This design was run with modified .lib files in place of the original ASAP7 PDK's. Gate delays, capacitances and power were changed (see the excerpt below), so these are not the results of the original ASAP7. The PDK's .lef, .gds and wire RC files are unchanged.

### src/rtl/mode_select_ctrl_pkg.sv
// mode_select_ctrl_pkg: shared widths, mode/song codes, key indices and cursor stepping.
// Revision 1.0
`default_nettype none

package mode_select_ctrl_pkg;

  localparam int STATE_BITS = 3;
  localparam int SONG_BITS  = 1;
  localparam int NUM_KEYS   = 4;

  localparam int KEY_UP   = 0;
  localparam int KEY_DOWN = 1;
  localparam int KEY_OK   = 2;
  localparam int KEY_BACK = 3;

  typedef enum logic [STATE_BITS-1:0] {
    MENU_MODE = 3'd0,
    FREE_MODE = 3'd1,
    AUTO_MODE = 3'd2,
    STDY_MODE = 3'd3,
    PLAY_MODE = 3'd4,
    SET_MODE  = 3'd5
  } mode_e;

  typedef enum logic [SONG_BITS-1:0] {
    LITTLE_STAR = 1'b0,
    TWO_TIGERS  = 1'b1
  } song_e;

  // Cursor walks the five non-menu modes as a ring: free..set.
  function automatic logic [STATE_BITS-1:0] cursor_step(
    input logic [STATE_BITS-1:0] cur,
    input logic                  fwd
  );
    logic [STATE_BITS-1:0] nxt;
    if (fwd) begin
      nxt = (cur == SET_MODE) ? FREE_MODE : cur + 3'd1;
    end else begin
      nxt = (cur == FREE_MODE) ? SET_MODE : cur - 3'd1;
    end
    return nxt;
  endfunction

endpackage

`default_nettype wire

### src/rtl/mode_select_ctrl_debounce.sv
// key_debounce: 2-FF synchroniser, level debouncer and single press pulse for one raw button.
// Revision 1.0
`default_nettype none

module key_debounce #(
  parameter int DEBOUNCE_CYC = 2_000_000
) (
  input  logic clk,
  input  logic rst_n,
  input  logic key_raw,
  output logic key_pulse
);

  localparam int CNT_W = (DEBOUNCE_CYC > 1) ? $clog2(DEBOUNCE_CYC) : 1;
  localparam logic [CNT_W-1:0] CNT_LAST = CNT_W'(DEBOUNCE_CYC - 1);

  logic             r_meta;
  logic             r_sync;
  logic [1:0]       r_vld;
  logic             r_armed;
  logic             r_stable;
  logic [CNT_W-1:0] r_cnt;
  logic             r_pulse;
  logic             w_diff;
  logic             w_accept;

  assign w_diff    = (r_sync != r_stable);
  assign w_accept  = w_diff && (r_cnt == CNT_LAST);
  assign key_pulse = r_pulse;

  // r_armed stays low until the synchroniser has shown a released key,
  // so a button held through reset cannot fire on its own.
  always_ff @(posedge clk or negedge rst_n) begin
    if (!rst_n) begin
      r_meta   <= 1'b0;
      r_sync   <= 1'b0;
      r_vld    <= 2'b00;
      r_armed  <= 1'b0;
      r_stable <= 1'b0;
      r_cnt    <= '0;
      r_pulse  <= 1'b0;
    end else begin
      r_meta <= key_raw;
      r_sync <= r_meta;
      r_vld  <= {r_vld[0], 1'b1};
      if (r_vld[1] && !r_sync) begin
        r_armed <= 1'b1;
      end
      if (!w_diff) begin
        r_cnt <= '0;
      end else if (w_accept) begin
        r_cnt    <= '0;
        r_stable <= r_sync;
      end else begin
        r_cnt <= r_cnt + 1'b1;
      end
      r_pulse <= w_accept && r_sync && r_armed;
    end
  end

endmodule

`default_nettype wire

### src/rtl/mode_select_ctrl.sv
// mode_select_ctrl: debounced front-panel keys driving the mode/song selection FSM.
// Revision 1.0 -- optional idle auto-return to menu built when IDLE_TIMEOUT_EN is defined.
`default_nettype none

module mode_select_ctrl
  import mode_select_ctrl_pkg::*;
#(
  parameter int          DEBOUNCE_CYC = 2_000_000,
  parameter logic [31:0] IDLE_CYC     = 32'd3_000_000_000
) (
  input  logic                  clk,
  input  logic                  rst_n,
  input  logic                  key_up,
  input  logic                  key_down,
  input  logic                  key_ok,
  input  logic                  key_back,
  input  logic                  busy,
  output logic [STATE_BITS-1:0] state,
  output logic [STATE_BITS-1:0] cursor,
  output logic [SONG_BITS-1:0]  song,
  output logic                  mode_chg,
  output logic                  song_chg
);

  logic [NUM_KEYS-1:0]   w_key_raw;
  logic [NUM_KEYS-1:0]   w_pulse;
  logic                  w_up;
  logic                  w_down;
  logic                  w_ok;
  logic                  w_back;
  logic                  w_timeout;

  mode_e                 r_state;
  logic [STATE_BITS-1:0] r_cursor;
  song_e                 r_song;
  logic                  r_mode_chg;
  logic                  r_song_chg;
  mode_e                 w_state_nxt;
  logic [STATE_BITS-1:0] w_cursor_nxt;
  song_e                 w_song_nxt;

  assign w_key_raw[KEY_UP]   = key_up;
  assign w_key_raw[KEY_DOWN] = key_down;
  assign w_key_raw[KEY_OK]   = key_ok;
  assign w_key_raw[KEY_BACK] = key_back;

  generate
    for (genvar i = 0; i < NUM_KEYS; i++) begin : g_key
      key_debounce #(
        .DEBOUNCE_CYC(DEBOUNCE_CYC)
      ) u_debounce (
        .clk      (clk),
        .rst_n    (rst_n),
        .key_raw  (w_key_raw[i]),
        .key_pulse(w_pulse[i])
      );
    end
  endgenerate

  // Only the highest-priority key of a simultaneous group acts.
  assign w_back = w_pulse[KEY_BACK];
  assign w_ok   = w_pulse[KEY_OK] && !w_back;
  assign w_up   = w_pulse[KEY_UP] && !w_pulse[KEY_OK] && !w_back;
  assign w_down = w_pulse[KEY_DOWN] && !w_pulse[KEY_UP] && !w_pulse[KEY_OK] && !w_back;

`ifdef IDLE_TIMEOUT_EN
  logic [31:0] r_idle;
  logic        w_idle_mode;

  assign w_idle_mode = (r_state == FREE_MODE) || (r_state == SET_MODE);
  assign w_timeout   = w_idle_mode && !(|w_pulse) && (r_idle == IDLE_CYC - 32'd1);

  always_ff @(posedge clk or negedge rst_n) begin
    if (!rst_n) begin
      r_idle <= '0;
    end else if (!w_idle_mode || (|w_pulse) || (w_state_nxt != r_state)) begin
      r_idle <= '0;
    end else begin
      r_idle <= r_idle + 32'd1;
    end
  end
`else
  // No idle timer in this build; the parameter only keeps the interface uniform.
  assign w_timeout = 1'b0 & (IDLE_CYC == 32'd0);
`endif

  always_comb begin
    w_state_nxt  = r_state;
    w_cursor_nxt = r_cursor;
    w_song_nxt   = r_song;
    case (r_state)
      MENU_MODE: begin
        if (w_ok) begin
          w_state_nxt = mode_e'(r_cursor);
        end else if (w_up) begin
          w_cursor_nxt = cursor_step(r_cursor, 1'b1);
        end else if (w_down) begin
          w_cursor_nxt = cursor_step(r_cursor, 1'b0);
        end
      end
      FREE_MODE, SET_MODE: begin
        if (w_back || w_timeout) begin
          w_state_nxt  = MENU_MODE;
          w_cursor_nxt = r_state;
        end
      end
      AUTO_MODE, STDY_MODE, PLAY_MODE: begin
        if (w_back) begin
          w_state_nxt  = MENU_MODE;
          w_cursor_nxt = r_state;
        end else if ((w_up || w_down) && !busy) begin
          w_song_nxt = (r_song == LITTLE_STAR) ? TWO_TIGERS : LITTLE_STAR;
        end
      end
      default: begin
        w_state_nxt = MENU_MODE;
      end
    endcase
  end

  always_ff @(posedge clk or negedge rst_n) begin
    if (!rst_n) begin
      r_state    <= MENU_MODE;
      r_cursor   <= FREE_MODE;
      r_song     <= LITTLE_STAR;
      r_mode_chg <= 1'b0;
      r_song_chg <= 1'b0;
    end else begin
      r_state    <= w_state_nxt;
      r_cursor   <= w_cursor_nxt;
      r_song     <= w_song_nxt;
      r_mode_chg <= (w_state_nxt != r_state);
      r_song_chg <= (w_song_nxt != r_song);
    end
  end

  assign state    = r_state;
  assign cursor   = r_cursor;
  assign song     = r_song;
  assign mode_chg = r_mode_chg;
  assign song_chg = r_song_chg;

endmodule

`default_nettype wire
### config.mk
export PLATFORM = asap7
export DESIGN_NAME = mode_select_ctrl
export DESIGN_NICKNAME = d
export VERILOG_FILES = /design/src/rtl/mode_select_ctrl_pkg.sv /design/src/rtl/mode_select_ctrl_debounce.sv /design/src/rtl/mode_select_ctrl.sv
export SDC_FILE = /design/constraint.sdc
export NUM_CORES = 1
export LEC_CHECK = 0
export BUFFER_PORTS_ARGS = -buffer_cell BUFx2_ASAP7_75t_R
export CORE_MARGIN = 1.5
export CORE_UTILIZATION = 67
export CORNER = TC
export DETAILED_ROUTE_END_ITERATION = 8
export HOLD_SLACK_MARGIN = 2.0
export PLACE_DENSITY = 0.87
export SYNTH_ARGS = -nofsm -noshare
export SYNTH_HDL_FRONTEND = slang
export SYNTH_HIERARCHICAL = 1
export SYNTH_MINIMUM_KEEP_SIZE = 0
export SYNTH_SLANG_ARGS = --single-unit
export TC_NLDM_LIB_FILES = /design/modified/asap7sc7p5t_AO_RVT_TT_nldm_211120.lib /design/modified/asap7sc7p5t_INVBUF_RVT_TT_nldm_220122.lib /design/modified/asap7sc7p5t_OA_RVT_TT_nldm_211120.lib /design/modified/asap7sc7p5t_SIMPLE_RVT_TT_nldm_211120.lib /design/modified/asap7sc7p5t_SEQ_RVT_TT_nldm_220123.lib
export TNS_END_PERCENT = 100
### constraint.sdc
# times in ps, capacitances in fF
create_clock -name clk -period 965 [get_ports clk]
set_input_delay 241.25 -clock clk [delete_from_list [all_inputs] [get_ports clk]]
set_output_delay 241.25 -clock clk [all_outputs]
set_load 3 [all_outputs]
### asap7_excerpts/config.mk
# From asap7/config.mk (excerpt)
# The design's config.mk overrides what is set with ?=.
export DONT_USE_CELLS          = *x1p*_ASAP7* *xp*_ASAP7*
export DONT_USE_CELLS          += SDF* ICG*
export IO_PLACER_H             ?= M4
export IO_PLACER_V             ?= M5
export MIN_ROUTING_LAYER       ?= M2
export MIN_CLK_ROUTING_LAYER   ?= M4
export MAX_ROUTING_LAYER       ?= M7
### asap7_excerpts/tech.lef
# From asap7/lef/asap7_tech_1x_201209.lef (excerpt)
LAYER M2
  TYPE ROUTING ;
  DIRECTION HORIZONTAL ;
  WIDTH 0.018 ;
  PITCH 0.045 0.036 ;
END M2
LAYER M3
  TYPE ROUTING ;
  DIRECTION VERTICAL ;
  PITCH 0.036 ;
  WIDTH 0.018 ;
END M3
LAYER M4
  TYPE ROUTING ;
  DIRECTION HORIZONTAL ;
  PITCH 0.048 ;
  WIDTH 0.024 ;
END M4
LAYER M5
  TYPE ROUTING ;
  DIRECTION VERTICAL ;
  PITCH 0.048 ;
  WIDTH 0.024 ;
END M5
LAYER M6
  TYPE ROUTING ;
  DIRECTION HORIZONTAL ;
  PITCH 0.064 ;
  WIDTH 0.032 ;
END M6
LAYER M7
  TYPE ROUTING ;
  DIRECTION VERTICAL ;
  PITCH 0.064 ;
  WIDTH 0.032 ;
  TYPE ROUTING ;
  DIRECTION VERTICAL ;
END M7
# From asap7/lef/asap7sc7p5t_28_R_1x_220121a.lef (excerpt)
SITE asap7sc7p5t
  CLASS CORE ;
  SIZE 0.054 BY 0.270 ;
END asap7sc7p5t
### asap7_excerpts/setRC.tcl
# From asap7/setRC.tcl (excerpt)
# Resistance in kohm and capacitance in fF, per um of wire. Final timing uses extracted values instead.
set_layer_rc -layer M2 -resistance 4.62311E-02 -capacitance 1.84542E-01
set_layer_rc -layer M3 -resistance 3.63251E-02 -capacitance 1.53955E-01
set_layer_rc -layer M4 -resistance 2.03083E-02 -capacitance 1.89434E-01
set_layer_rc -layer M5 -resistance 1.93005E-02 -capacitance 1.71593E-01
set_layer_rc -layer M6 -resistance 1.18619E-02 -capacitance 1.76146E-01
set_layer_rc -layer M7 -resistance 1.25311E-02 -capacitance 1.47030E-01
set_wire_rc -signal -resistance 3.23151E-02 -capacitance 1.73323E-01
set_wire_rc -clock -resistance 5.13971E-02 -capacitance 1.44549E-01
### asap7_excerpts/modified/cells.lib
/* modified .lib (not the original values) */
/* Excerpt of the modified library that the flow read. Cells: for some kinds of gate, the type with
   the most total area after synthesis of run 1. It also covers part of the worst setup path after
   layout of run 1. Delay tables are given for some arcs of that path, cut to the rows and columns
   near its slews and loads. Further tables are examples, with their first few index points only.
   All files have the units and conditions of the first. Everything else is left out. */
/* /design/modified/asap7sc7p5t_AO_RVT_TT_nldm_211120.lib (modified) */
library (asap7sc7p5t_AO_RVT_TT_nldm_211120) {
  delay_model : table_lookup;
  capacitive_load_unit (1,ff);
  leakage_power_unit : "1pW";
  time_unit : "1ps";
  voltage_unit : "1V";
  nom_voltage : 0.7;
  lu_table_template (delay_template_7x7_x1) {
    variable_1 : input_net_transition;
    variable_2 : total_output_net_capacitance;
  }
  cell (AO21x1_ASAP7_75t_R) {
    area : 0.08748;
    leakage_power () {
      value : 158.946;
    }
    pin (Y) {
      direction : output;
      function : "(A1 * A2) + (B)";
      timing () {
        related_pin : "A1";
        timing_sense : positive_unate;
        timing_type : combinational;
        cell_rise (delay_template_7x7_x1) {
          index_1 ("5, 10");
          index_2 ("0.72, 1.44");
          values ( \
            "33.657, 40.263", \
            "35.8934, 42.4962" \
          );
        }
      }
    }
    pin (A1) {
      direction : input;
      capacitance : 0.600507;
    }
    pin (A2) {
      direction : input;
      capacitance : 0.615622;
    }
    pin (B) {
      direction : input;
      capacitance : 0.616396;
    }
  }
}
/* /design/modified/asap7sc7p5t_INVBUF_RVT_TT_nldm_220122.lib (modified) */
library (asap7sc7p5t_INVBUF_RVT_TT_nldm_211120) {
  lu_table_template (delay_template_7x7_x1) {
    variable_1 : input_net_transition;
    variable_2 : total_output_net_capacitance;
  }
  cell (BUFx2_ASAP7_75t_R) {
    area : 0.0729;
    pin (Y) {
      direction : output;
      function : "A";
      timing () {
        related_pin : "A";
        timing_sense : positive_unate;
        timing_type : combinational;
        cell_rise (delay_template_7x7_x1) {
          index_1 ("20, 40, 80");
          index_2 ("2.88, 5.76");
          values ( \
            "33.4246, 41.311", \
            "40.6624, 48.631", \
            "50.4193, 58.4457" \
          );
        }
      }
    }
    pin (A) {
      direction : input;
      capacitance : 0.59305;
    }
  }
  cell (BUFx6f_ASAP7_75t_R) {
    area : 0.1458;
    leakage_power () {
      value : 1174.61;
    }
    pin (Y) {
      direction : output;
      function : "A";
    }
    pin (A) {
      direction : input;
      capacitance : 1.33519;
    }
  }
  cell (INVx1_ASAP7_75t_R) {
    area : 0.04374;
    leakage_power () {
      value : 142.733;
    }
    pin (Y) {
      direction : output;
      function : "!A";
      timing () {
        related_pin : "A";
        timing_sense : negative_unate;
        timing_type : combinational;
        cell_rise (delay_template_7x7_x1) {
          index_1 ("80, 160, 320");
          index_2 ("0.72, 1.44, 2.88, 5.76");
          values ( \
            "27.6198, 36.8415, 50.7503, 71.1587", \
            "37.4204, 50.1792, 69.5099, 97.9497", \
            "50.8833, 68.1758, 94.6593, 134.736" \
          );
        }
      }
    }
    pin (A) {
      direction : input;
      capacitance : 0.644725;
    }
  }
}
/* /design/modified/asap7sc7p5t_OA_RVT_TT_nldm_211120.lib (modified) */
library (asap7sc7p5t_OA_RVT_TT_nldm_211120) {
  lu_table_template (delay_template_7x7_x1) {
    variable_1 : input_net_transition;
    variable_2 : total_output_net_capacitance;
  }
  cell (OAI21x1_ASAP7_75t_R) {
    area : 0.11664;
    leakage_power () {
      value : 315.191;
    }
    pin (Y) {
      direction : output;
      function : "(!A1 * !A2) + (!B)";
      timing () {
        related_pin : "A1";
        timing_sense : negative_unate;
        timing_type : combinational;
        cell_rise (delay_template_7x7_x1) {
          index_1 ("5, 10");
          index_2 ("0.72, 1.44, 2.88");
          values ( \
            "15.1875, 19.3767, 27.6907", \
            "17.4174, 21.6487, 30.0152" \
          );
        }
      }
    }
    pin (A1) {
      direction : input;
      capacitance : 1.04566;
    }
    pin (A2) {
      direction : input;
      capacitance : 0.895347;
    }
    pin (B) {
      direction : input;
      capacitance : 1.17565;
    }
  }
}
/* /design/modified/asap7sc7p5t_SIMPLE_RVT_TT_nldm_211120.lib (modified) */
library (asap7sc7p5t_SIMPLE_RVT_TT_nldm_211120) {
  lu_table_template (delay_template_7x7_x1) {
    variable_1 : input_net_transition;
    variable_2 : total_output_net_capacitance;
  }
  power_lut_template (power_template_7x7_x1) {
    variable_1 : input_transition_time;
    variable_2 : total_output_net_capacitance;
  }
  cell (AND3x1_ASAP7_75t_R) {
    area : 0.08748;
    leakage_power () {
      value : 209.581;
    }
    pin (Y) {
      direction : output;
      function : "(A * B * C)";
      timing () {
        related_pin : "A";
        timing_sense : positive_unate;
        timing_type : combinational;
        cell_rise (delay_template_7x7_x1) {
          index_1 ("5, 10");
          index_2 ("0.72, 1.44");
          values ( \
            "35.4832, 41.6107", \
            "37.5824, 43.7865" \
          );
        }
      }
      internal_power () {
        related_pin : "C";
        rise_power (power_template_7x7_x1) {
          index_1 ("5, 10, 20");
          index_2 ("0.72, 1.44");
          values ( \
            "0.103842, 0.108372", \
            "0.100427, 0.104749", \
            "0.0953928, 0.0993143" \
          );
        }
      }
    }
    pin (A) {
      direction : input;
      capacitance : 0.560267;
    }
    pin (B) {
      direction : input;
      capacitance : 0.525364;
    }
    pin (C) {
      direction : input;
      capacitance : 0.524675;
    }
  }
  cell (NAND2x1_ASAP7_75t_R) {
    area : 0.08748;
    leakage_power () {
      value : 138.678;
    }
    pin (Y) {
      direction : output;
      function : "(!A) + (!B)";
      timing () {
        related_pin : "A";
        timing_sense : negative_unate;
        timing_type : combinational;
        cell_rise (delay_template_7x7_x1) {
          index_1 ("5, 10");
          index_2 ("0.72, 1.44, 2.88");
          values ( \
            "19.8203, 25.4819, 36.5245", \
            "23.0967, 28.9441, 39.9499" \
          );
        }
      }
      internal_power () {
        related_pin : "B";
        rise_power (power_template_7x7_x1) {
          index_1 ("5, 10, 20");
          index_2 ("0.72, 1.44, 2.88");
          values ( \
            "0.238491, 0.247978, 0.255662", \
            "0.229108, 0.236541, 0.245139", \
            "0.219827, 0.225482, 0.234049" \
          );
        }
      }
    }
    pin (A) {
      direction : input;
      capacitance : 1.13871;
    }
    pin (B) {
      direction : input;
      capacitance : 1.13888;
    }
  }
  cell (NOR3x2_ASAP7_75t_R) {
    area : 0.2916;
    leakage_power () {
      value : 271.689;
    }
    pin (Y) {
      direction : output;
      function : "(!A * !B * !C)";
      timing () {
        related_pin : "A";
        timing_sense : negative_unate;
        timing_type : combinational;
        cell_rise (delay_template_7x7_x1) {
          index_1 ("5, 10, 20");
          index_2 ("1.44, 2.88");
          values ( \
            "17.9421, 23.7054", \
            "20.5038, 26.2367", \
            "25.3514, 31.9392" \
          );
        }
      }
    }
    pin (A) {
      direction : input;
      capacitance : 3.16879;
    }
    pin (B) {
      direction : input;
      capacitance : 3.09893;
    }
    pin (C) {
      direction : input;
      capacitance : 2.85871;
    }
  }
  cell (OR4x1_ASAP7_75t_R) {
    area : 0.10206;
    leakage_power () {
      value : 128.799;
    }
    pin (Y) {
      direction : output;
      function : "(A) + (B) + (C) + (D)";
      timing () {
        related_pin : "A";
        timing_sense : positive_unate;
        timing_type : combinational;
        cell_rise (delay_template_7x7_x1) {
          index_1 ("5, 10");
          index_2 ("0.72, 1.44");
          values ( \
            "15.1161, 18.5497", \
            "17.0144, 20.4317" \
          );
        }
      }
    }
    pin (A) {
      direction : input;
      capacitance : 0.798875;
    }
    pin (B) {
      direction : input;
      capacitance : 0.739486;
    }
    pin (C) {
      direction : input;
      capacitance : 0.734021;
    }
    pin (D) {
      direction : input;
      capacitance : 0.760091;
    }
  }
  cell (TIEHIx1_ASAP7_75t_R) {
    area : 0.04374;
    leakage_power () {
      value : 1.42047;
    }
    pin (H) {
      direction : output;
      function : "1";
    }
  }
  cell (XOR2x2_ASAP7_75t_R) {
    area : 0.16038;
    leakage_power () {
      value : 512.091;
    }
    pin (Y) {
      direction : output;
      function : "(A * !B) + (!A * B)";
      timing () {
        related_pin : "A";
        timing_sense : positive_unate;
        timing_type : combinational;
        when : "!B";
        cell_rise (delay_template_7x7_x1) {
          index_1 ("5, 10");
          index_2 ("1.44, 2.88, 5.76");
          values ( \
            "32.2523, 37.7221, 47.0965", \
            "33.9412, 39.4073, 48.7816" \
          );
        }
      }
    }
    pin (A) {
      direction : input;
      capacitance : 0.976087;
    }
    pin (B) {
      direction : input;
      capacitance : 1.03035;
    }
  }
}
/* /design/modified/asap7sc7p5t_SEQ_RVT_TT_nldm_220123.lib (modified) */
library (asap7sc7p5t_SEQ_RVT_TT_nldm_220123) {
  lu_table_template (delay_template_7x7) {
    variable_1 : input_net_transition;
    variable_2 : total_output_net_capacitance;
  }
  power_lut_template (passive_power_template_7x1) {
    variable_1 : input_transition_time;
  }
  cell (DFFASRHQNx1_ASAP7_75t_R) {
    area : 0.37908;
    leakage_power () {
      value : 453.031;
    }
    pin (QN) {
      direction : output;
      function : "IQN";
      timing () {
        related_pin : "CLK";
        timing_sense : non_unate;
        timing_type : rising_edge;
        cell_fall (delay_template_7x7) {
          index_1 ("10, 20, 40");
          index_2 ("5.76, 11.52");
          values ( \
            "141.684, 178.87", \
            "147.469, 184.657", \
            "157.224, 194.439" \
          );
        }
      }
    }
    pin (CLK) {
      direction : input;
      capacitance : 0.569366;
      internal_power () {
        when : "(!D * !RESETN * !SETN * !QN)";
        rise_power (passive_power_template_7x1) {
          index_1 ("5, 10, 20");
          values ( \
            "0.403191, 0.398803, 0.391434" \
          );
        }
      }
    }
    pin (D) {
      direction : input;
      capacitance : 0.690865;
    }
    pin (RESETN) {
      direction : input;
      capacitance : 0.909942;
    }
    pin (SETN) {
      direction : input;
      capacitance : 1.32772;
    }
    ff (IQN,IQNN) {
      clear : "!SETN";
      clocked_on : "CLK";
      next_state : "!D";
      preset : "!RESETN";
    }
  }
}
(results with the modified .lib)
; Cells and area after synthesis of run 1, for the excerpt's cell types
[synth_cell_usage]
columns = cell_type, count, area_um2
row1 = DFFASRHQNx1, 121, 45.869
row2 = AND3x1, 57, 4.986
row3 = NAND2x1, 54, 4.724
row4 = OR4x1, 36, 3.674
row5 = OAI21x1, 31, 3.616
row6 = INVx1, 59, 2.581
row7 = BUFx6f, 14, 2.041
row8 = XOR2x2, 10, 1.604
row9 = BUFx2, 17, 1.239
row10 = AO21x1, 11, 0.962
row11 = NOR3x2, 3, 0.875
row12 = TIEHIx1, 5, 0.219
row13 = types not in the excerpt (26), 173, 19.100
row14 = total, 591, 91.490

; Worst setup path after layout of run 1, arc by arc
; Extracted parasitics: loads include the wires, and delays are computed at the effective capacitance, not at the whole load.
[layout_launch]
path_kind = register to output
launch_clk_at_ps = 116.8
[layout_arcs]
columns = cell_type, arc, edges, wire_delay_in_ps, input_slew_ps, load_fF, arc_delay_ps, t_out_ps
row1 = DFFASRHQNx1, CLK -> QN, rise -> fall, 0.0, 21.0, 9.54, 171.8, 288.5
row2 = INVx1, A -> Y, fall -> rise, 1.0, 145.7, 2.54, 61.7, 351.2
row3 = BUFx2, A -> Y, rise -> rise, 0.1, 73.6, 3.25, 49.8, 401.1
[layout_path_end]
arrival_ps = 401.4
required_ps = 723.7
path_slack_ps = 322.3

(results with the modified .lib)
==> run_results.csv, run 1 <==
group,metric,value,unit
sta,min_period,643,ps
worst_hold_path,hold_depth,1,
worst_setup_path,timing.rr.start,"state[2]$_DFF_PN0_",
flow_run,cap_violations,0,
synthesis,synthesis.area,91.5,µm²
global_route,grt_max_degree,62,
clock_tree,clock_latency,120,ps
floorplanning,die_area,216,µm²
place,place_congestion,0.537,
floorplanning,io_pins,16,
floorplanning,core,132,µm²
drt,vias,5936,
worst_setup_path,r2r_setup_slack,380,ps
sta,fin_tns_setup,0,ps
power_and_ir_drop,leakagePower,133,nW
clock_tree,cts.clk_slew.worst_paths,21,ps
worst_setup_path,cp-startpoint,"state[1]$_DFF_PN0_",
worst_hold_path,hp-class,"reg -> reg",
place,hpwl,1010,µm
place,dpl_cell_area,97.1,µm²
synthesis,netlist_top_cells_area,"DFFASRHQNx1, AND3x1, NAND2x1",
final_layout,seqCellArea,45.9,µm²
clock_tree,cts-root-buf,"BUFx4",
clock_tree,cts_hold_buf,0,
place,post-place-ws,394,ps
floorplanning,initial_core_util,69.2,%
synthesis,yosysWarnings,36,
drt,via_per_inst,7.32,
sta,maxSlewViolCount,0,
final_layout,final_nets,721,
sta,layout_setup_ws,322,ps
drt,m3WireLength,765,µm
sta,fmax,1.56,GHz
global_route,grt_usage,8.49,%
synthesis,seq_area_frac_synth,50.1,%
final_layout,n_antenna_cell,0,
worst_setup_path,slowest_delay,172,ps
global_route,grt_pass1_wl,2450,µm
drt,drtAntennaViolNets,0,
final_layout,area_delta_synth_final,11.3,%
floorplanning,die_y,14.7,µm
worst_setup_path,crit_type,"reg -> out",
power_and_ir_drop,p_int,246,µW
clock_tree,postCtsResizedCells,0,
drt,drt_first_pass_iters,4,
final_layout,multi_input_comb_area,39.4,µm²
synthesis,avgSynthCellArea,0.155,µm²
worst_setup_path,cp-end-kind,"output pin",
drt,drt-m2-wl,506,µm
sta,fin_worst_skew,8.68,ps
power_and_ir_drop,powerDensity,3280,nW/µm²
drt,post_drt_wl_per_cell,1.77,µm
power_and_ir_drop,p_clk_share,53.6,%
final_layout,fin_area,102,µm²
final_layout,fill_cells,603,
clock_tree,ctsHtreeMaxLevel,4,
final_layout,drive_gt1_share,22.4,%
final_layout,final_core_util,77.0,%
worst_setup_path,arrival,401,ps
global_route,grt_pass1_vias,5494,
worst_setup_path,r2r_end,"cursor[1]$_DFFE_PN0P_",
clock_tree,cts-buffers-inserted,17,
sta,finalCritPeriodShare,66.6,%
clock_tree,clkSinkCount,121,
synthesis,synth_top_area_cell,"DFFASRHQNx1",
power_and_ir_drop,report.power.total,333,µW
worst_setup_path,crit_fanout,12,
clock_tree,post-cts-setup-buffers,0,
worst_setup_path,startpoint_type,"register",
power_and_ir_drop,power_frac_comb,4.6,%
run_status,status,"complete, no violations",
worst_hold_path,holdCritStartpoint,"g_key[3].u_debounce/r_vld[0]$_DFF_PN0_",
synthesis,syn_inst,591,
synthesis,yosys.area.top_type_share,50.1,%
power_and_ir_drop,vdd_drop_max,1590,µV
worst_hold_path,whs_endpoint,"g_key[3].u_debounce/r_vld[1]$_DFF_PN0_",
drt,wl_m4,144,µm
worst_setup_path,cp_top_family,"flip-flops",
worst_setup_path,worstPathRequired,724,ps
floorplanning,num_rows,42,
drt,drt-initial-drc-count,175,
sta,rsz0062_at_grt,"false",
sta,tightest_slew,205,ps
place,port_buffers,15,
worst_setup_path,crit_buf_inv,2,
power_and_ir_drop,p_sw_share,26.3,%
worst_setup_path,slowest_stage,"DFFASRHQNx1",
floorplanning,die_w,14.7,µm
clock_tree,cts_buffer_depth,2,
worst_setup_path,path_cells,"INVx1 -> BUFx2",
global_route,grt-ovfl-total,0,
sta,hold_viol,0,
synthesis,synth-seq-cells,121,
power_and_ir_drop,switchingPower,87.8,µW
worst_setup_path,reg2reg_depth,5,
drt,wirelength,1430,µm
clock_tree,cts_tree,"built",
power_and_ir_drop,seqPwrFrac,41.8,%
drt,drc,0,
sta,slew_headroom,35.9,%
sta,setup_viol,0,
synthesis,synthDistinctLibCells,38,
==> worst reg2reg max path, delay by kind of cell, from the launching register on <==
kind,cells,stage delay (ps)
flip-flops,1,177
AND/OR/NAND/NOR,1,86
AO/OA/AOI/OAI,4,277
==> cell families (layout without fill, tap and decap cells) <==
kind of cell / after synthesis / count (layout) / share of synthesized area, %
other cells: 5 / 125 / 0.239
buf+inv: 92 / 108 / 6.57
flops: 121 / 121 / 50.1
compound gates: 100 / 100 / 13.1
xor+xnor: 11 / 11 / 1.93
simple gates: 262 / 262 / 28.1
==> power by group through the flow <==
stage / sequential [mW] / combinational [mW] / clock (mW)
3_5_place_dp: 0.144 / 0.0151 / 0
5_1_grt: 0.139 / 0.0164 / 0.185
3_3_place_gp: 0.143 / 0.0150 / 0
4_1_cts: 0.139 / 0.0152 / 0.180
6_report: 0.139 / 0.0153 / 0.179
2_1_floorplan: 0.143 / 0.0107 / 0
==> flip-flops by register name (all words and copies together) (netlist names), 4 cells and up <==
register                    cells
g_key.u_debounce/r_cnt         84
g_key.u_debounce/r_meta         4
g_key.u_debounce/r_armed        4
g_key.u_debounce/r_stable       4
g_key.u_debounce/r_sync         4
g_key.u_debounce/key_pulse      4
g_key.u_debounce/r_vld          8
==> per-stage QoR <==
step / hold WS, ps / std cells
floorplan: 81.9 / 711
global placement: 82.1 / 779
detailed placement: 83.4 / 779
CTS: 77.6 / 811
global route: 81.3 / 811
finish: 75.9 / 811
==> synthesized netlist by cell type <==
| library cell | n |
|---|---|
| BUFx2 | 17 |
| XOR2x2 | 10 |
| AND4x1 | 6 |
| NOR2x1 | 7 |
| INVx1 | 59 |
| OR3x2 | 1 |
| OR4x2 | 6 |
| DFFASRHQNx1 | 121 |
| OR5x1 | 12 |
| OA31x2 | 4 |
| AND2x2 | 16 |
| OAI21x1 | 31 |
| AO32x1 | 2 |
| OR2x6 | 3 |
| OA21x2 | 21 |
| OR2x2 | 20 |
| AND4x2 | 1 |
| BUFx3 | 1 |
| AOI211x1 | 2 |
| NOR2x2 | 1 |
| BUFx6f | 14 |
| TIEHIx1 | 5 |
| AND3x1 | 57 |
| OR5x2 | 4 |
| AO221x1 | 1 |
| AO21x1 | 11 |
| XNOR2x2 | 1 |
| NOR3x2 | 3 |
| OA211x2 | 20 |
| AOI21x1 | 5 |
| OR4x1 | 36 |
| INVx2 | 1 |
| AND5x1 | 4 |
| OR3x1 | 26 |
| NAND3x1 | 1 |
| AO31x2 | 3 |
| NOR3x1 | 4 |
| NAND2x1 | 54 |
==> layout by cell type, fill, tap and decap left out, drive strengths merged <==
master     count
TIEHI        125
DFFASRHQN    121
INV           73
AND3          57
NAND2         54
OR4           42
BUF           35
OAI21         31
OR3           27
OR2           23
OA21          21
OA211         20
AND2          16
OR5           16
AO21          11
XOR2          10
NOR2           8
AND4           7
NOR3           7
AOI21          5
OA31           4
AND5           4
AO31           3
AO32           2
AOI211         2
XNOR2          1
AO221          1
NAND3          1
==> cell type report <==
class / instances / area share [%]
tap: 84 / 2.41
timing repair buffer: 16 / 1.26
clock inverter: 13 / 1.10
multi-input combinational: 373 / 38.7
tie: 125 / 5.37
clock buffer: 19 / 3.54
sequential: 121 / 45.0
inverter: 60 / 2.59
==> worst max path at each step <==
stage	end	cells after the start	slack, ps
detailed placement	cursor[1]$_DFFE_PN0P_	5	394
finish	state[1]	2	322
global placement	cursor[1]$_DFFE_PN0P_	5	408
floorplan	cursor[0]$_DFFE_PN1P_	6	467
CTS	state[1]	2	324
global route	state[1]	2	310
==> routing by layer <==
layer	up-vias	GRT usage, %	part of all wire [%]
M1	2190	-	-
M2	3341	19.0	35
M3	386	17.6	53
M4	19	2.67	10
M5	0	2.25	1.2
M6	0	0	0
M7	-	0	0
No activity file was read; power rests on OpenSTA's default activity.
==> inputs of run 2 (changes only) <==
--- a/config.mk
+++ b/config.mk
@@ -5,13 +5,14 @@
 export SDC_FILE = /design/constraint.sdc
 export NUM_CORES = 1
 export LEC_CHECK = 0
+export ABC_AREA = 1
 export BUFFER_PORTS_ARGS = -buffer_cell BUFx2_ASAP7_75t_R
 export CORE_MARGIN = 1.5
-export CORE_UTILIZATION = 67
+export CORE_UTILIZATION = 57
 export CORNER = TC
 export DETAILED_ROUTE_END_ITERATION = 8
 export HOLD_SLACK_MARGIN = 2.0
-export PLACE_DENSITY = 0.87
+export PLACE_DENSITY = 0.79
 export SYNTH_ARGS = -nofsm -noshare
 export SYNTH_HDL_FRONTEND = slang
 export SYNTH_HIERARCHICAL = 1
==> constraint.sdc (replaced) <==
# times in ps, capacitances in fF
create_clock -name clk -period 573 [get_ports clk]
set_input_delay 143.25 -clock clk [delete_from_list [all_inputs] [get_ports clk]]
set_output_delay 143.25 -clock clk [all_outputs]
set_load 3 [all_outputs]
(results with the modified .lib)
==> run 2 against run 1 <==
Compared with the run above:
- core utilization down 11 points
- clock skew shrank 0.073 ps
- sequential cell count is the same
- setup slack got worse by 270 ps
- non-clock buffer count increased by 7
- first-iteration DRC count fell by 19%
- routed wire length is 15% higher
- sequential share of layout area down 4.5 points
- clock power increased by 70%
- synthesized area increased by 9.0%
- register-to-register slack worse by 270 ps
==> run_results.csv, run 2 <==
group,metric,value,unit
run_status,status,"complete, no violations",
drt,wirelength,1640,µm
synthesis,seq_area_frac_synth,46.0,%
sta,fin_tns_setup,0,ps
place,port_buffers,15,
clock_tree,cts-root-buf,"BUFx4",
floorplanning,io_pins,16,
final_layout,reg_top3,"g_key.u_debounce/r_cnt (84), g_key.u_debounce/r_vld (8)",
clock_tree,cts_buffer_depth,2,
drt,drt_first_pass_iters,4,
drt,drc,0,
floorplanning,initial_core_util,58.4,%
final_layout,top_register,"g_key.u_debounce/r_cnt",
sta,setup_viol,0,
clock_tree,ctsHtreeMaxLevel,4,
power_and_ir_drop,leakagePower,160,nW
drt,via_per_inst,6.68,
final_layout,fin_area,113,µm²
floorplanning,core,171,µm²
synthesis,yosysWarnings,36,
global_route,grt_usage,7.88,%
final_layout,final_common_cell,"TIEHIx1",
sta,maxSlewViolCount,0,
sta,fin_worst_skew,8.61,ps
sta,tightest_slew,203,ps
floorplanning,die_y,16.2,µm
clock_tree,postCtsResizedCells,0,
drt,drtAntennaViolNets,0,
synthesis,async_flop_share,100,%
global_route,grt_pass1_vias,6299,
synthesis,syn_inst,751,
synthesis,synth-seq-cells,121,
global_route,grt-ovfl-total,0,
worst_setup_path,crit_fanout,7,
drt,vias,6703,
power_and_ir_drop,p_sw_share,26.7,%
power_and_ir_drop,power_frac_comb,4.8,%
power_and_ir_drop,seqPwrFrac,41.3,%
final_layout,n_antenna_cell,0,
final_layout,largest_reg_flops,84,
synthesis,synth_top_area_cell,"DFFASRHQNx1",
synthesis,synthesis.area,99.8,µm²
global_route,grt_pass1_wl,2810,µm
place,hpwl,1210,µm
global_route,grt_max_degree,63,
final_layout,drive_gt1_share,21.2,%
sta,fmax,1.94,GHz
final_layout,final_nets,902,
power_and_ir_drop,switchingPower,150,µW
worst_setup_path,startpoint_type,"register",
place,place_congestion,0.553,
power_and_ir_drop,powerDensity,4990,nW/µm²
floorplanning,num_rows,48,
synthesis,yosysMostFrequentCell,"INVx1",
clock_tree,clock_latency,119,ps
worst_setup_path,arrival,373,ps
final_layout,mostFrequentLayoutCells,"TIEHIx1, INVx1, DFFASRHQNx1",
synthesis,avgSynthCellArea,0.133,µm²
floorplanning,die_w,16.2,µm
place,dpl_cell_area,108,µm²
clock_tree,cts_tree,"built",
floorplanning,die_area,263,µm²
sta,finalCritPeriodShare,90.1,%
worst_setup_path,cp-end-kind,"output pin",
power_and_ir_drop,p_int,413,µW
sta,rsz0062_at_grt,"false",
power_and_ir_drop,p_clk_share,53.9,%
clock_tree,clkSinkCount,121,
sta,slew_headroom,36.6,%
flow_run,cap_violations,0,
synthesis,synth_commonest_cells,"INVx1, DFFASRHQNx1, OR2x2",
synthesis,synthDistinctLibCells,24,
worst_setup_path,crit_type,"reg -> out",
drt,drt-initial-drc-count,141,
clock_tree,cts.clk_slew.worst_paths,22,ps
drt,post_drt_wl_per_cell,1.64,µm
sta,hold_viol,0,
synthesis,netlist_top_cells_area,"DFFASRHQNx1, OAI21x1, OR2x2",
sta,min_period,516,ps
clock_tree,post-cts-setup-buffers,0,
clock_tree,cts-buffers-inserted,17,
sta,holdWs,16.9,ps
worst_hold_path,hp-class,"in -> reg",
worst_setup_path,worstPathRequired,430,ps
power_and_ir_drop,vdd_drop_max,1830,µV
final_layout,area_delta_synth_final,13.3,%
synthesis,yosys.area.top_type_share,46.0,%
synthesis,synthFlopType,"DFFASRHQNx1",
clock_tree,cts_hold_buf,0,
[run 2: cell types whose count changed after synthesis, sizes merged, moves of 16 or more]
cell / previous run / this run
OA211: 20 / 1
INV: 60 / 130
OR5: 16 / 0
OR3: 27 / 100
OAI21: 31 / 81
NOR2: 8 / 32
OA21: 21 / 1
OR2: 23 / 103
[run 2: critical path, stage by stage, from the launching register on]
cell	delay (ps)
DFFASRHQNx1	159
INVx1	48
BUFx2	46
[run 2: routing by layer]
layer	wire length [µm]	track usage [%]
M5	22	2.08
M7	0	0
M2	619	18.0
M6	0	0
M3	854	16.3
M4	147	1.99
[run 2: layout make-up]
cell class / count / area [µm²]
fill: 869 / 57.8
multi-input combinational: 477 / 46.2
sequential: 121 / 45.9
inverter: 130 / 5.86
tie: 125 / 5.47
clock buffer: 20 / 3.67
tap: 96 / 2.80
timing repair buffer: 23 / 1.90
clock inverter: 11 / 1.24
[run 2: power groups by stage]
stage | Combinational (mW) | Clock, mW | Sequential, mW
CTS | 0.0267 | 0.307 | 0.233
global placement | 0.0264 | 0 | 0.240
floorplan | 0.0177 | 0 | 0.239
detailed placement | 0.0267 | 0 | 0.240
finish | 0.0270 | 0.304 | 0.233
global route | 0.0288 | 0.315 | 0.233
[run 2: path summary, 6_finish.rpt]
kind,start,to,slack [ps],cells past startpoint
max,cursor[0]$_DFFE_PN1P_,cursor[0],57,2
min,key_ok,g_key[2].u_debounce/r_meta$_DFF_PN0_,17,1
max reg2reg,state[0]$_DFF_PN0_,cursor[0]$_DFFE_PN1P_,111,6
min reg2reg,g_key[3].u_debounce/r_vld[0]$_DFF_PN0_,g_key[3].u_debounce/r_vld[1]$_DFF_PN0_,76,1
max in group asynchronous,rst_n,g_key[0].u_debounce/r_cnt[7]$_DFF_PN0_,368,2
min in group asynchronous,rst_n,g_key[1].u_debounce/r_cnt[20]$_DFF_PN0_,26,1
[run 2: logic make-up after synthesis]
family / count (synthesis) / synth area share [%]
XOR/XNOR: 18 / 2.89
flip-flops: 121 / 46.0
buffers and inverters: 148 / 7.50
AO/OA/AOI/OAI: 92 / 10.7
other: 5 / 0.219
AND/OR/NAND/NOR: 367 / 32.7
[run 2: per-stage QoR]
step | util [%] | worst slack [ps] | instances | power (mW)
2_1_floorplan | - | 163 | 871 | 0.257
3_3_place_gp | 63.3 | 127 | 972 | 0.266
3_5_place_dp | 63.3 | 110 | 972 | 0.266
4_1_cts | 66.2 | 53.3 | 1003 | 0.566
5_1_grt | 66.2 | 40.7 | 1003 | 0.577
6_report | 66.2 | 56.6 | 1003 | 0.563
==> inputs of run 3 (changes only) <==
--- a/config.mk
+++ b/config.mk
@@ -13,6 +13,8 @@
 export DETAILED_ROUTE_END_ITERATION = 8
 export HOLD_SLACK_MARGIN = 2.0
 export PLACE_DENSITY = 0.79
+export REMOVE_ABC_BUFFERS = 1
+export SKIP_CTS_REPAIR_TIMING = 1
 export SYNTH_ARGS = -nofsm -noshare
 export SYNTH_HDL_FRONTEND = slang
 export SYNTH_HIERARCHICAL = 1
(results with the modified .lib)
==> run 3 against run 2 <==
Compared with the run above:
- first-iteration DRC count up 26%
- sequential share of layout area fell by 0.18 points
- power rose by 1.1%
- combinational power is essentially flat
- sequential cell count stayed put
- register-to-register slack hardly changed
- final cell count is 0.40% higher
- global-route usage barely moved
- die area stayed put
- clock skew fell by 0.20 ps
- critical endpoint unchanged
- highest routed layer unchanged
==> run_results.csv, run 3 (same netlist as run 2, synthesis figures left out) <==
group,metric,value,unit
run_status,status,"complete, no violations",
worst_setup_path,slowest_delay,164,ps
floorplanning,io_pins,16,
sta,min_period,526,ps
place,place_congestion,0.585,
final_layout,area_delta_synth_final,13.8,%
final_layout,top_register,"g_key.u_debounce/r_cnt",
floorplanning,initial_core_util,58.4,%
clock_tree,cts-root-buf,"BUFx4",
global_route,grt_max_degree,65,
sta,fin_tns_setup,0,ps
global_route,grt_usage,7.91,%
worst_setup_path,worstPathRequired,430,ps
clock_tree,clock_latency,120,ps
drt,post_drt_wl_per_cell,1.62,µm
final_layout,final_cells,1007,
floorplanning,core,171,µm²
global_route,grt_pass1_vias,6436,
clock_tree,cts.clk_slew.worst_paths,23,ps
final_layout,multi_input_comb_area,46.2,µm²
worst_setup_path,cp-startpoint,"cursor[0]$_DFFE_PN1P_",
worst_setup_path,path_cells,"INVx1 -> BUFx2",
sta,hold_viol,0,
place,post-place-ws,89.9,ps
floorplanning,die_area,263,µm²
final_layout,final_common_cell,"TIEHIx1",
worst_setup_path,crit_fanout,7,
sta,tightest_slew,260,ps
place,hpwl,1210,µm
clock_tree,cts_buffer_depth,2,
clock_tree,cts-buffers-inserted,17,
flow_run,cap_violations,0,
final_layout,final_core_util,66.5,%
worst_setup_path,startpoint_type,"register",
final_layout,largest_reg_flops,84,
final_layout,mostFrequentLayoutCells,"TIEHIx1, INVx1, DFFASRHQNx1",
worst_hold_path,hp-class,"in -> async",
power_and_ir_drop,leakagePower,163,nW
drt,drt-initial-drc-count,177,
drt,via_per_inst,6.71,
global_route,grt-ovfl-total,0,
floorplanning,num_rows,48,
worst_setup_path,cp-end-kind,"output pin",
power_and_ir_drop,powerDensity,5020,nW/µm²
sta,fin_worst_skew,8.41,ps
final_layout,reg_top3,"g_key.u_debounce/r_cnt (84), g_key.u_debounce/r_vld (8)",
worst_setup_path,arrival,383,ps
sta,rsz0062_at_grt,"false",
drt,vias,6753,
final_layout,fin_area,114,µm²
drt,drtAntennaViolNets,0,
clock_tree,cts_tree,"built",
final_layout,seqCellArea,45.9,µm²
sta,slew_headroom,18.8,%
final_layout,final_nets,905,
final_layout,drive_gt1_share,21.5,%
sta,setup_viol,0,
worst_setup_path,timing.rr.start,"state[0]$_DFF_PN0_",
worst_setup_path,crit_type,"reg -> out",
final_layout,fill_cells,922,
drt,drt_first_pass_iters,4,
drt,drc,0,
drt,wirelength,1640,µm
worst_setup_path,slowest_stage,"DFFASRHQNx1",
place,dpl.cell_count,971,
sta,finalCritPeriodShare,91.8,%
floorplanning,die_y,16.2,µm
place,port_buffers,15,
sta,maxSlewViolCount,0,
final_layout,n_antenna_cell,0,
clock_tree,ctsHtreeMaxLevel,4,
place,dpl_cell_area,108,µm²
clock_tree,clkSinkCount,121,
sta,layout_setup_ws,46.8,ps
floorplanning,die_w,16.2,µm
global_route,grt_pass1_wl,2830,µm
sta,fmax,1.90,GHz
power_and_ir_drop,vdd_drop_max,2380,µV
run 3: cell types whose count changed in the layout (fill, tap and decap cells not counted), sizes merged:
cell / previous run / this run
INV: 140 / 143
BUF: 43 / 44
run 3: metrics by stage:
step | power [mW] | hold slack (ps)
final | 0.570 | 10.4
after global routing | 0.584 | 7.43
after CTS | 0.572 | 12.7
after detailed placement | 0.267 | 82.5
after global placement | 0.266 | 82.0
after floorplan | 0.257 | 81.9
run 3: worst paths after layout:
path	end	slack, ps	cells after the start
setup reg to reg	cursor[0]$_DFFE_PN1P_	112	6
hold / removal	g_key[2].u_debounce/r_cnt[18]$_DFF_PN0_	10	1
hold reg to reg	g_key[1].u_debounce/r_vld[1]$_DFF_PN0_	75	1
setup / recovery	cursor[0]	47	2
max in group asynchronous	cursor[0]$_DFFE_PN1P_	375	1
min in group clk	g_key[2].u_debounce/r_meta$_DFF_PN0_	16	1
run 3: layout make-up:
type / count / area share [%]
Tie cell: 125 / 4.82
Sequential cell: 121 / 40.4
Clock inverter: 14 / 1.43
Timing Repair Buffer: 26 / 1.95
Multi-Input combinational cell: 477 / 40.7
Inverter: 130 / 5.16
Clock buffer: 18 / 3.07
Tap cell: 96 / 2.47
run 3: power by group:
part	internal, mW	switching [mW]
Sequential	0.229	0.00319
Combinational	0.00662	0.0204
Clock	0.176	0.134
run 3: worst max-delay path: cells and delay by family (launching register included):
family / cells / cell delay [ps]
DFF: 1 / 164
buffers and inverters: 2 / 97
run 3: layer usage:
metal  global-route usage, %  vias to the layer above  wire [µm]
M7                         0                        -          0
M6                         0                        0          0
M5                      1.72                        0         24
M4                      2.25                       27        133
M3                      16.7                      358        865
M2                      17.8                     3789        611
M1                         -                     2579          -
